### config.mk
export PLATFORM = asap7
export DESIGN_NAME = tx_fifo_ctrl
export DESIGN_NICKNAME = d
export VERILOG_FILES = /design/src/rtl/uart_pkg.sv /design/src/rtl/tx_fifo_mem.sv /design/src/rtl/tx_fifo_ctrl.sv
export SDC_FILE = /design/constraint.sdc
export NUM_CORES = 1
export LEC_CHECK = 0
export ABC_CLOCK_PERIOD_IN_PS = 670
export BUFFER_PORTS_ARGS = -buffer_cell BUFx2_ASAP7_75t_R
export CAP_MARGIN = 30
export CELL_PAD_IN_SITES_DETAIL_PLACEMENT = 0
export CELL_PAD_IN_SITES_GLOBAL_PLACEMENT = 1
export CORE_MARGIN = 1
export CORE_UTILIZATION = 40
export CORNER = WC
export DETAILED_ROUTE_END_ITERATION = 6
export GPL_TIMING_DRIVEN = 0
export PLACE_DENSITY = 0.65
export SLEW_MARGIN = 20
export SYNTH_ARGS = -nofsm -noshare
export SYNTH_HDL_FRONTEND = slang
export SYNTH_SLANG_ARGS = --single-unit
### constraint.sdc
# times in ps, capacitances in fF
create_clock -name clk -period 670 [get_ports clk]
set_clock_uncertainty 20 [all_clocks]
set_input_delay 100.5 -clock clk [delete_from_list [all_inputs] [get_ports clk]]
set_output_delay 100.5 -clock clk [all_outputs]
set_load 0.5 [all_outputs]
### src/rtl/uart_pkg.sv
// Shared UART definitions: launcher FSM states and default widths,
// common to tx_fifo_ctrl and the transmitter.
package uart_pkg;

   localparam int UART_NBITS = 8;
   localparam int UART_DEPTH = 16;

   typedef enum logic [1:0] {
      IDLE = 2'd0,
      LOAD = 2'd1,
      BUSY = 2'd2
   } tx_state_t;

endpackage

### src/rtl/tx_fifo_mem.sv
// Transmit FIFO storage: DEPTH x NBITS register array, synchronous write,
// asynchronous read. No reset; validity is tracked by the controller.
module tx_fifo_mem
   import uart_pkg::*;
#(
   parameter  int NBITS = UART_NBITS,
   parameter  int DEPTH = UART_DEPTH,
   localparam int AW    = $clog2(DEPTH)
)
(
   input  logic             clk,
   input  logic             wr_en,
   input  logic [AW-1:0]    wr_ptr,
   input  logic [NBITS-1:0] wr_data,
   input  logic [AW-1:0]    rd_ptr,
   output logic [NBITS-1:0] rd_data
);

   logic [NBITS-1:0] mem [DEPTH];

   // Store the host word at the write pointer.
   always_ff @(posedge clk) begin
      if (wr_en) mem[wr_ptr] <= wr_data;
   end

   assign rd_data = mem[rd_ptr];

endmodule

### src/rtl/tx_fifo_ctrl.sv
// Transmit FIFO controller and frame launcher for the UART transmitter.
// Optional feature macro: TX_FIFO_OVF_EN adds the sticky ovf flag and its
// ovf_clr input; without it, writes while full are dropped silently.
module tx_fifo_ctrl
   import uart_pkg::*;
#(
   parameter  int NBITS = UART_NBITS,
   parameter  int DEPTH = UART_DEPTH,
   localparam int AW    = $clog2(DEPTH),
   localparam int CW    = AW + 1
)
(
   input  logic             clk,
   input  logic             tx_rst,
   input  logic             bdtick,
   input  logic             wr_en,
   input  logic [NBITS-1:0] wr_data,
   input  logic             tx_done,
   output logic             full,
   output logic             empty,
   output logic [CW-1:0]    count,
   output logic             txff_ena,
   output logic [NBITS-1:0] data_out
`ifdef TX_FIFO_OVF_EN
   ,
   output logic             ovf,
   input  logic             ovf_clr
`endif
);

   logic [AW-1:0]    wr_ptr;
   logic [AW-1:0]    rd_ptr;
   logic [NBITS-1:0] rd_data;
   logic [CW-1:0]    count_nxt;
   logic             wr_acc;
   logic             pop;
   logic             tx_done_q;

   tx_state_t        state;
   tx_state_t        state_nxt;
   logic             txff_ena_nxt;
   logic [NBITS-1:0] data_out_nxt;

   assign wr_acc = wr_en && !full;

   tx_fifo_mem #(
      .NBITS (NBITS),
      .DEPTH (DEPTH)
   ) u_mem (
      .clk     (clk),
      .wr_en   (wr_acc),
      .wr_ptr  (wr_ptr),
      .wr_data (wr_data),
      .rd_ptr  (rd_ptr),
      .rd_data (rd_data)
   );

   // Launcher next state: pop into data_out, hold for a tick, wait for tx_done edge.
   always_comb begin
      state_nxt    = state;
      txff_ena_nxt = txff_ena;
      data_out_nxt = data_out;
      pop          = 1'b0;
      case (state)
         IDLE: begin
            if (!empty) begin
               pop          = 1'b1;
               data_out_nxt = rd_data;
               txff_ena_nxt = 1'b1;
               state_nxt    = LOAD;
            end
         end
         LOAD: begin
            // A tick on the entry edge was sampled in IDLE, so it never counts here.
            if (bdtick) begin
               txff_ena_nxt = 1'b0;
               state_nxt    = BUSY;
            end
         end
         BUSY: begin
            if (tx_done && !tx_done_q) state_nxt = IDLE;
         end
         default: begin
            txff_ena_nxt = 1'b0;
            state_nxt    = IDLE;
         end
      endcase
   end

   // Occupancy after this edge's accepted write and/or pop.
   always_comb begin
      count_nxt = count;
      if (wr_acc && !pop)      count_nxt = count + CW'(1);
      else if (!wr_acc && pop) count_nxt = count - CW'(1);
   end

   // Launcher state, outputs and tx_done history.
   always_ff @(posedge clk or negedge tx_rst) begin
      if (!tx_rst) begin
         state     <= IDLE;
         txff_ena  <= 1'b0;
         data_out  <= '0;
         tx_done_q <= 1'b0;
      end else begin
         state     <= state_nxt;
         txff_ena  <= txff_ena_nxt;
         data_out  <= data_out_nxt;
         tx_done_q <= tx_done;
      end
   end

   // FIFO pointers and registered occupancy flags.
   always_ff @(posedge clk or negedge tx_rst) begin
      if (!tx_rst) begin
         wr_ptr <= '0;
         rd_ptr <= '0;
         count  <= '0;
         empty  <= 1'b1;
         full   <= 1'b0;
      end else begin
         if (wr_acc) wr_ptr <= wr_ptr + AW'(1);
         if (pop)    rd_ptr <= rd_ptr + AW'(1);
         count <= count_nxt;
         empty <= (count_nxt == '0);
         full  <= (count_nxt == CW'(DEPTH));
      end
   end

`ifdef TX_FIFO_OVF_EN
   // Sticky overflow on any write attempt while full; set beats clear.
   always_ff @(posedge clk or negedge tx_rst) begin
      if (!tx_rst)             ovf <= 1'b0;
      else if (wr_en && full)  ovf <= 1'b1;
      else if (ovf_clr)        ovf <= 1'b0;
   end
`endif

endmodule

==> impl_metrics.env, run 1 <==
export IMPL_status="finished clean"
export IMPL_clkLatencyLatePin_ps=126
export IMPL_drtPass1Iterations=4
export IMPL_io_pins=29
export IMPL_wl_m2_um=1020
export IMPL_layout_nets=837
export IMPL_power_leakage_nw=1250
export IMPL_crit_end="u_mem.mem[7][6]$_DFFE_PP_"
export IMPL_setup_worst_path_start="full$_DFF_PN0_"
export IMPL_syn_inst=748
export IMPL_route_m4_wl_um=166
export IMPL_rr_endpoint="u_mem.mem[7][6]$_DFFE_PP_"
export IMPL_final_hold_viol_count=0
export IMPL_core_area_um2=255
export IMPL_die_area_um2=328
export IMPL_yosysSeqAreaShare_pct=45.9
export IMPL_cts_buffer_depth=2
export IMPL_root_buffer="BUFx4"
export IMPL_wl_per_cell_um=2.49
export IMPL_ir_drop_v=0.00343
export IMPL_grt_max_degree=28
export IMPL_endpoint_kind="register"
export IMPL_min_delay_path_class="input pin to register"
export IMPL_fmax_mhz=2010
export IMPL_cellPowerDensity_mw_per_mm2=10400
export IMPL_die_h_um=18.1
export IMPL_gp_congestion=0.598
export IMPL_slew_viol_final=0
export IMPL_wl_um=2380
export IMPL_vias=6985
export IMPL_cp_max_fo=10
export IMPL_ys_ff_latch=155
export IMPL_rrSetupSlack_ps=171
export IMPL_post_route_drc_count=0
export IMPL_globalRouteOverflowTotal=0
export IMPL_start_kind="register"
export IMPL_placedInstanceArea_um2=110
export IMPL_worst_pin_slew_ps=188
export IMPL_period_needed_ps=499
export IMPL_r2r_start="full$_DFF_PN0_"
export IMPL_cp_required_ps=754
export IMPL_synth_area_per_cell_um2=0.139
export IMPL_reg2reg_depth=7
export IMPL_via_per_inst=7.31
export IMPL_ys_types=31
export IMPL_cts_buffers=17
export IMPL_fp_dieW_um=18.1
export IMPL_port_buffers=28
export IMPL_whs_ps=6.23
export IMPL_fin_tns_setup_ps=0
export IMPL_cts_sinks=155
export IMPL_p_total_w=0.00121
export IMPL_path_clk_slew_ps=26
export IMPL_num_antenna_cells=0
export IMPL_ys_warn_count=1
export IMPL_setup_worst_path_class="register to register"
export IMPL_maxCapViolations=0
export IMPL_slew_headroom_pct=41.2
export IMPL_grt_pass1_wl_um=3580
export IMPL_grt_pass1_vias=6250
export IMPL_fill_cells=1267
export IMPL_dr_first_iter_drc_count=152
export IMPL_area_delta_synth_final_pct=12.0
export IMPL_dp_hpwl_um=1730
export IMPL_period_share_pct=74.4
export IMPL_setup_viol=0
export IMPL_initial_core_util_pct=40.6
export IMPL_cts_htree_levels=4
export IMPL_wl_m3_um=1160
export IMPL_track_usage_pct=8.96
export IMPL_cts_tree="done"
export IMPL_arrival_ps=583
export IMPL_synth_area_um2=104
export IMPL_drtAntennaViolNets=0
export IMPL_postCtsSetupBuffers=0
export IMPL_rsz0062_at_grt="false"
export IMPL_rows=59
export IMPL_finalInstanceArea_um2=116
export IMPL_drive_gt1_share_pct=37.9
[synthesized netlist by cell type]
| library cell | n | area [µm²] |
|---|---|---|
| OR3x1 | 8 | 0.700 |
| XNOR2x2 | 10 | 1.60 |
| AND2x2 | 62 | 5.42 |
| OR2x2 | 2 | 0.175 |
| DFFHQNx1 | 128 | 37.3 |
| XNOR2x1 | 1 | 0.175 |
| AOI21x1 | 53 | 6.18 |
| INVx3 | 1 | 0.0729 |
| AND3x1 | 18 | 1.57 |
| NAND2x1 | 92 | 8.05 |
| OA211x2 | 16 | 1.87 |
| OR4x1 | 1 | 0.102 |
| OAI21x1 | 3 | 0.350 |
| BUFx3 | 16 | 1.40 |
| NAND2x2 | 1 | 0.146 |
| OA222x2 | 16 | 2.80 |
| INVx2 | 2 | 0.117 |
| BUFx2 | 39 | 2.84 |
| OA21x2 | 86 | 8.78 |
| AND4x1 | 3 | 0.306 |
| AND5x1 | 1 | 0.117 |
| AOI211x1 | 1 | 0.175 |
| AO21x1 | 61 | 5.34 |
| INVx1 | 35 | 1.53 |
| DFFASRHQNx1 | 27 | 10.2 |
| OR5x1 | 1 | 0.117 |
| NOR2x1 | 52 | 4.55 |
| AND3x2 | 1 | 0.102 |
| TIEHIx1 | 1 | 0.0437 |
| AO221x1 | 8 | 1.17 |
| OA33x2 | 2 | 0.292 |
[registers in the layout, indices dropped and copies added (netlist names)]
name	cells
state	2
full	1
wr_ptr	4
data_out	8
count	5
u_mem.mem	128
rd_ptr	4
empty	1
tx_done_q	1
txff_ena	1
[logic make-up after synthesis]
kind of cell | after synthesis | share of synthesized area [%]
and+or+nand+nor | 242 | 20.6
AOI/OAI and AO/OA | 246 | 26.0
xor gates and xnor gates | 11 | 1.72
DFF | 155 | 45.9
buffers and inverters | 93 | 5.75
other | 1 | 0.0422
[worst min-delay path by stage]
stage                                    start                         end  slack (ps)  cells after the start
finish                              wr_data[3]   u_mem.mem[2][3]$_DFFE_PP_           6                      2
global route                        wr_data[3]   u_mem.mem[2][3]$_DFFE_PP_         0.5                      2
CTS                                 wr_data[3]   u_mem.mem[8][3]$_DFFE_PP_           4                      2
detailed placement  u_mem.mem[10][2]$_DFFE_PP_  u_mem.mem[10][2]$_DFFE_PP_          75                      2
global placement    u_mem.mem[10][2]$_DFFE_PP_  u_mem.mem[10][2]$_DFFE_PP_          76                      2
floorplan                               tx_rst             empty$_DFF_PN1_          38                      0
[report_power, final]
part	switching, W	internal [W]
clock	0.0000875	0.000110
combinational	0.000246	0.000288
sequential	0.0000746	0.000405
total	0.000408	0.000803
[metal layers]
layer,share of wire (%),up-vias,track usage (%)
M3,49,292,17.9
M2,43,3993,22.2
M7,0,-,0
M1,-,2660,-
M5,1.4,0,1.52
M4,7.0,40,2.14
M6,0,0,0
[layout by cell type, fill, tap and decap left out, types with 10 or more instances in the layout]
cell type,count
BUFx2,72
OA211x2,16
BUFx10,17
DFFASRHQNx1,27
INVx1,35
NOR2x1,52
OA21x2,86
TIEHIx1,27
NAND2x1,92
AO21x1,61
DFFHQNx1,128
AND2x2,62
XNOR2x2,10
AND3x1,18
AOI21x1,53
OA222x2,16
BUFx3,16
[worst max-delay path, stage by stage (launching register included)]
cell and delay [ps]:
DFFASRHQNx1 120, NAND2x2 46, OR3x1 78, OR3x1 61, BUFx3 45, BUFx3 48, NAND2x1 21, OA21x2 34
[area by class of cell]
cell class                 count  area, µm²  share of cell area [%]
buffer                        55       4.24                    3.65
clock buffer                  22       4.27                    3.68
clock inverter                10       1.36                    1.17
inverter                      38       1.72                    1.48
multi-input combinational    499       50.1                    43.1
sequential                   155       47.6                    41.0
tap                          118       3.44                    2.96
tie                           27       1.18                    1.02
timing repair buffer          31       2.26                    1.95
[what timing repair did]
item                       CTS  global route
setup endpoints to repair    0             0
gates resized for setup      0             0
hold endpoints to repair    27             0
hold buffers                 3             0
[stage by stage]
step / util (%) / setup slack, ps / std cells
after global routing: 45.4 / 149 / 955
final: 45.4 / 171 / 955
after detailed placement: 43.2 / 159 / 920
after CTS: 45.4 / 165 / 955
after floorplan: - / 219 / 774
after global placement: 43.2 / 165 / 920
No activity file was read; power rests on OpenSTA's default activity.
==> run 2, diff against run 1 <==
--- a/config.mk
+++ b/config.mk
@@ -5,7 +5,7 @@
 export SDC_FILE = /design/constraint.sdc
 export NUM_CORES = 1
 export LEC_CHECK = 0
-export ABC_CLOCK_PERIOD_IN_PS = 670
+export ABC_CLOCK_PERIOD_IN_PS = 520
 export BUFFER_PORTS_ARGS = -buffer_cell BUFx2_ASAP7_75t_R
 export CAP_MARGIN = 30
 export CELL_PAD_IN_SITES_DETAIL_PLACEMENT = 0
==> constraint.sdc (replaced) <==
# times in ps, capacitances in fF
create_clock -name clk -period 520 [get_ports clk]
set_clock_uncertainty 20 [all_clocks]
set_input_delay 78 -clock clk [delete_from_list [all_inputs] [get_ports clk]]
set_output_delay 78 -clock clk [all_outputs]
set_load 0.5 [all_outputs]
==> impl_metrics.env, run 2 (synthesized netlist as in run 1, its figures left out) <==
export IMPL_rrSetupSlack_ps=33
export IMPL_power_frac_seq_pct=39.5
export IMPL_slew_headroom_pct=44.2
export IMPL_p_clk_share_pct=16.3
export IMPL_wl_per_cell_um=2.46
export IMPL_layout_nets=853
export IMPL_final_util_pct=45.9
export IMPL_path_cells="INVx1 -> AND4x1 -> NAND2x1 -> BUFx2 -> NAND2x1 -> OA21x2"
export IMPL_gp_congestion=0.598
export IMPL_status="finished clean"
export IMPL_rows=59
export IMPL_period_needed_ps=487
export IMPL_instances_no_fill=971
export IMPL_crit_path_frequent_cell="NAND2x1"
export IMPL_cp_required_ps=603
export IMPL_grt_pass1_vias=6338
export IMPL_fill_cells=1267
export IMPL_route_m4_wl_um=172
export IMPL_cts_resized=0
export IMPL_power_leakage_nw=1270
export IMPL_regArea_um2=47.6
export IMPL_clkLatencyLatePin_ps=127
export IMPL_drtAntennaViolNets=0
export IMPL_min_delay_path_class="input pin to async pin"
export IMPL_layout_common_cells="DFFHQNx1, NAND2x1, BUFx2"
export IMPL_grt_pass1_wl_um=3610
export IMPL_cts_buffer_depth=2
export IMPL_port_buffers=28
export IMPL_dp_cells=920
export IMPL_max_stage_delay_ps=121
export IMPL_p_switching_w=0.000526
export IMPL_die_area_um2=328
export IMPL_arrival_ps=570
export IMPL_dp_hpwl_um=1730
export IMPL_wl_m3_um=1180
export IMPL_multi_input_area_um2=50.1
export IMPL_post_route_drc_count=0
export IMPL_cts_buffers=17
export IMPL_slowest_stage="DFFASRHQNx1"
export IMPL_path_clk_slew_ps=23
export IMPL_globalRouteOverflowTotal=0
export IMPL_cellPowerDensity_mw_per_mm2=13300
export IMPL_vias=6985
export IMPL_cts_htree_levels=4
export IMPL_core_area_um2=255
export IMPL_pwr_share_comb_pct=44.2
export IMPL_num_antenna_cells=0
export IMPL_period_share_pct=93.7
export IMPL_wl_um=2390
export IMPL_setup_worst_path_class="register to register"
export IMPL_fin_tns_setup_ps=0
export IMPL_fp_dieW_um=18.1
export IMPL_grt_max_degree=27
export IMPL_endpoint_kind="register"
export IMPL_drtPass1Iterations=3
export IMPL_initial_core_util_pct=40.6
export IMPL_ir_drop_v=0.00442
export IMPL_die_h_um=18.1
export IMPL_root_buffer="BUFx4"
export IMPL_area_delta_synth_final_pct=13.2
export IMPL_track_usage_pct=9.00
export IMPL_via_per_inst=7.19
export IMPL_drive_gt1_share_pct=39.0
export IMPL_p_total_w=0.00156
export IMPL_io_pins=29
export IMPL_fmax_mhz=2050
export IMPL_final_hold_viol_count=0
export IMPL_switching_share_pct=33.7
export IMPL_setup_viol=0
export IMPL_start_kind="register"
export IMPL_slew_viol_final=0
export IMPL_layout_commonest_cell="DFFHQNx1"
export IMPL_worst_pin_slew_ps=179
export IMPL_cts_sinks=155
export IMPL_rsz0062_at_grt="false"
export IMPL_maxCapViolations=0
export IMPL_largest_reg_flops=128
export IMPL_dr_first_iter_drc_count=155
export IMPL_intPower_w=0.00104
export IMPL_top_regs="u_mem.mem (128), data_out (8), count (5)"
export IMPL_top_register="u_mem.mem"
export IMPL_cts_tree="done"
export IMPL_cp_max_fo=10
export IMPL_wl_m2_um=1010
## run 2: changes by cell type in the layout (fill, tap and decap cells not counted)
cell / delta
BUFx2: +16
## run 2: timing repair
item	4_1_cts	5_1_grt
setup buffers	0	2
endpoints found under the hold margin	68	0
endpoints found under the setup margin	0	2
hold buffers	17	0
## run 2: worst max-delay path, delay by kind of cell, from the launching register on
kind	cells	cell delay [ps]
AOI/OAI and AO/OA	1	34
buffers and inverters	2	109
DFF	1	121
and+or+nand+nor	3	178
## run 2: layer usage
metal	GRT usage [%]	part of all wire (%)	up-vias
M7	0	0	-
M6	0	0	0
M5	1.39	1.3	0
M4	2.13	7.2	39
M3	18.2	49	291
M2	22.2	42	3963
M1	-	-	2692
## run 2: path summary, 6_finish.rpt
path                                            start                    endpoint  depth (start not counted)
max reg2reg                     wr_ptr[0]$_DFFE_PN0P_  u_mem.mem[13][5]$_DFFE_PP_                          6
min in group clk                               bdtick        state[0]$_DFFE_PN0P_                          4
min reg2reg                u_mem.mem[10][5]$_DFFE_PP_  u_mem.mem[10][5]$_DFFE_PP_                          2
max                             wr_ptr[0]$_DFFE_PN0P_  u_mem.mem[13][5]$_DFFE_PP_                          6
max in group asynchronous                      tx_rst     data_out[7]$_DFFE_PN0P_                          5
min                                            tx_rst             empty$_DFF_PN1_                          5
## run 2: cell type report
cell class	instances	share of cell area, %
Tap cell	118	2.93
Clock inverter	10	1.16
Timing Repair Buffer	47	2.92
Sequential cell	155	40.6
Inverter	38	1.47
Buffer	55	3.62
Multi-Input combinational cell	499	42.7
Clock buffer	22	3.64
Tie cell	27	1.01
## run 2: through the flow
stage / setup slack (ps) / hold slack [ps] / cell area [µm²]
2_1_floorplan: 69.4 / 15.2 / 105
6_report: 32.8 / 3.39 / 117
3_5_place_dp: 15.9 / 70.0 / 110
4_1_cts: 15.1 / 1.68 / 117
3_3_place_gp: 23.5 / 68.6 / 110
5_1_grt: 17.4 / 1.79 / 117
## run 2: power groups by stage
stage | registers (W) | clock network, W | logic, W
2_1_floorplan | 0.000617 | 0 | 0.000583
3_3_place_gp | 0.000626 | 0 | 0.000683
3_5_place_dp | 0.000628 | 0 | 0.000688
4_1_cts | 0.000619 | 0.000257 | 0.000693
5_1_grt | 0.000627 | 0.000266 | 0.000726
6_report | 0.000618 | 0.000255 | 0.000690
==> run 3, diff against run 2 <==
--- a/config.mk
+++ b/config.mk
@@ -13,6 +13,7 @@
 export CORE_MARGIN = 1
 export CORE_UTILIZATION = 40
 export CORNER = WC
+export CTS_BUF_LIST = BUFx2_ASAP7_75t_R
 export DETAILED_ROUTE_END_ITERATION = 6
 export GPL_TIMING_DRIVEN = 0
 export PLACE_DENSITY = 0.65
==> impl_metrics.env, run 3 (synthesized netlist as in run 1, its figures left out) <==
export IMPL_cts_buffers=17
export IMPL_dp_hpwl_um=1730
export IMPL_core_area_um2=255
export IMPL_period_share_pct=96.2
export IMPL_grt_max_degree=28
export IMPL_min_delay_path_class="input pin to async pin"
export IMPL_globalRouteOverflowTotal=0
export IMPL_dr_first_iter_drc_count=188
export IMPL_path_cells="INVx1 -> AND4x1 -> NAND2x1 -> BUFx2 -> NAND2x1 -> OA21x2"
export IMPL_cp_required_ps=610
export IMPL_drive_gt1_share_pct=40.3
export IMPL_wl_um=2480
export IMPL_regArea_um2=47.6
export IMPL_power_frac_seq_pct=42.3
export IMPL_die_h_um=18.1
export IMPL_port_buffers=28
export IMPL_track_usage_pct=9.29
export IMPL_cts_buffer_depth=2
export IMPL_switching_share_pct=35.8
export IMPL_drtAntennaViolNets=0
export IMPL_path_clk_slew_ps=67
export IMPL_fmax_mhz=2000
export IMPL_path_buf_inv=2
export IMPL_endpoint_kind="register"
export IMPL_intPower_w=0.000933
export IMPL_rsz0062_at_grt="false"
export IMPL_layout_commonest_cell="DFFHQNx1"
export IMPL_largest_reg_flops=128
export IMPL_slew_viol_final=0
export IMPL_cts_sinks=155
export IMPL_cp_max_fo=10
export IMPL_num_antenna_cells=0
export IMPL_start_kind="register"
export IMPL_setup_worst_path_class="register to register"
export IMPL_p_clk_share_pct=10.1
export IMPL_crit_cells=6
export IMPL_fp_dieW_um=18.1
export IMPL_p_switching_w=0.000522
export IMPL_route_m4_wl_um=191
export IMPL_crit_family="simple AND/OR/NAND/NOR gates"
export IMPL_cts_resized=0
export IMPL_layout_common_cells="DFFHQNx1, BUFx2, NAND2x1"
export IMPL_top_register="u_mem.mem"
export IMPL_power_leakage_nw=1220
export IMPL_post_route_drc_count=0
export IMPL_r2r_start="wr_ptr[0]$_DFFE_PN0P_"
export IMPL_fin_tns_setup_ps=0
export IMPL_drtPass1Iterations=4
export IMPL_io_pins=29
export IMPL_maxCapViolations=0
export IMPL_rows=59
export IMPL_ir_drop_v=0.00437
export IMPL_grt_pass1_vias=6415
export IMPL_gp_congestion=0.598
export IMPL_pwr_share_comb_pct=47.7
export IMPL_root_buffer="BUFx2"
export IMPL_final_hold_viol_count=0
export IMPL_rr_endpoint="u_mem.mem[13][5]$_DFFE_PP_"
export IMPL_clkLatencyLatePin_ps=135
export IMPL_crit_path_frequent_cell="NAND2x1"
export IMPL_rrSetupSlack_ps=20
export IMPL_cts_htree_levels=4
export IMPL_slowest_stage="DFFASRHQNx1"
export IMPL_crit_end="u_mem.mem[13][5]$_DFFE_PP_"
export IMPL_vias=7110
export IMPL_grt_pass1_wl_um=3690
export IMPL_top_regs="u_mem.mem (128), data_out (8), count (5)"
export IMPL_die_area_um2=328
export IMPL_wl_m3_um=1200
export IMPL_cts_tree="done"
export IMPL_cellPowerDensity_mw_per_mm2=12600
export IMPL_wl_m2_um=1050
export IMPL_max_stage_delay_ps=133
export IMPL_multi_input_area_um2=50.1
export IMPL_reg2reg_depth=6
export IMPL_setup_worst_path_start="wr_ptr[0]$_DFFE_PN0P_"
export IMPL_wl_per_cell_um=2.51
export IMPL_final_util_pct=45.4
export IMPL_area_delta_synth_final_pct=11.8
export IMPL_initial_core_util_pct=40.6
export IMPL_period_needed_ps=500
export IMPL_arrival_ps=590
export IMPL_via_per_inst=7.19
export IMPL_layout_nets=871
export IMPL_status="finished clean"
export IMPL_worst_pin_slew_ps=188
export IMPL_fill_cells=1295
export IMPL_slew_headroom_pct=41.2
export IMPL_setup_viol=0
## run 3: cell count changes in the layout (fill, tap and decap cells not counted), sizes merged
cell  previous run  this run
BUF            124       139
INV             46        49
## run 3: power groups by stage
stage | sequential, W | clock (W) | combinational [W]
6_report | 0.000615 | 0.000147 | 0.000694
5_1_grt | 0.000624 | 0.000156 | 0.000729
4_1_cts | 0.000616 | 0.000148 | 0.000695
3_5_place_dp | 0.000628 | 0 | 0.000688
3_3_place_gp | 0.000626 | 0 | 0.000683
2_1_floorplan | 0.000617 | 0 | 0.000583
## run 3: layer usage
layer,vias to the layer above,share of wire [%],global-route usage [%]
M7,-,0,0
M6,0,0,0
M5,0,1.7,1.79
M4,41,7.7,2.54
M3,326,48,18.4
M2,4015,42,22.6
M1,2728,-,-
## run 3: through the flow
| step | setup slack, ps | hold WS [ps] | cell area [µm²] | power [W] | std cells |
|---|---|---|---|---|---|
| after detailed placement | 15.9 | 70.0 | 110 | 0.00132 | 920 |
| final | 19.9 | 11.7 | 116 | 0.00146 | 989 |
| after CTS | 4.41 | 0.418 | 116 | 0.00146 | 985 |
| after global placement | 23.5 | 68.6 | 110 | 0.00131 | 920 |
| after global routing | 5.40 | 5.10 | 116 | 0.00151 | 989 |
| after floorplan | 69.4 | 15.2 | 105 | 0.00120 | 774 |
## run 3: how the worst min path moves through the flow
stage                                           end  depth (start not counted)  slack [ps]       start
after CTS                 u_mem.mem[9][6]$_DFFE_PP_                          4         0.4  wr_data[6]
after detailed placement        tx_done_q$_DFF_PN0_                          1          70     tx_done
after floorplan                     empty$_DFF_PN1_                          0          15      tx_rst
after global routing             count[2]$_DFF_PN0_                          4           5      tx_rst
final                            count[2]$_DFF_PN0_                          4          12      tx_rst
after global placement          tx_done_q$_DFF_PN0_                          1          69     tx_done
## run 3: cell type report
type                    count  area share, %
repair buffers             65           4.09
well taps                 118           2.97
plain buffers              55           3.66
clock buffers              19           1.19
inverters                  38           1.48
tie cells                  27           1.02
clock inverters            13           1.35
multi-input cells         499           43.2
flip-flops and latches    155           41.0
## run 3: worst register-to-register path, stage by stage, from the launching register on
cell         delay [ps]
DFFASRHQNx1         133
INVx1                37
AND4x1               84
NAND2x1              71
BUFx2                76
NAND2x1              24
OA21x2               34
## run 3: what timing repair did
| item | 4_1_cts | 5_1_grt |
|---|---|---|
| hold buffers | 33 | 2 |
| setup endpoints to repair | 0 | 4 |
| endpoints found under the hold margin | 80 | 3 |
| setup buffers | 0 | 2 |
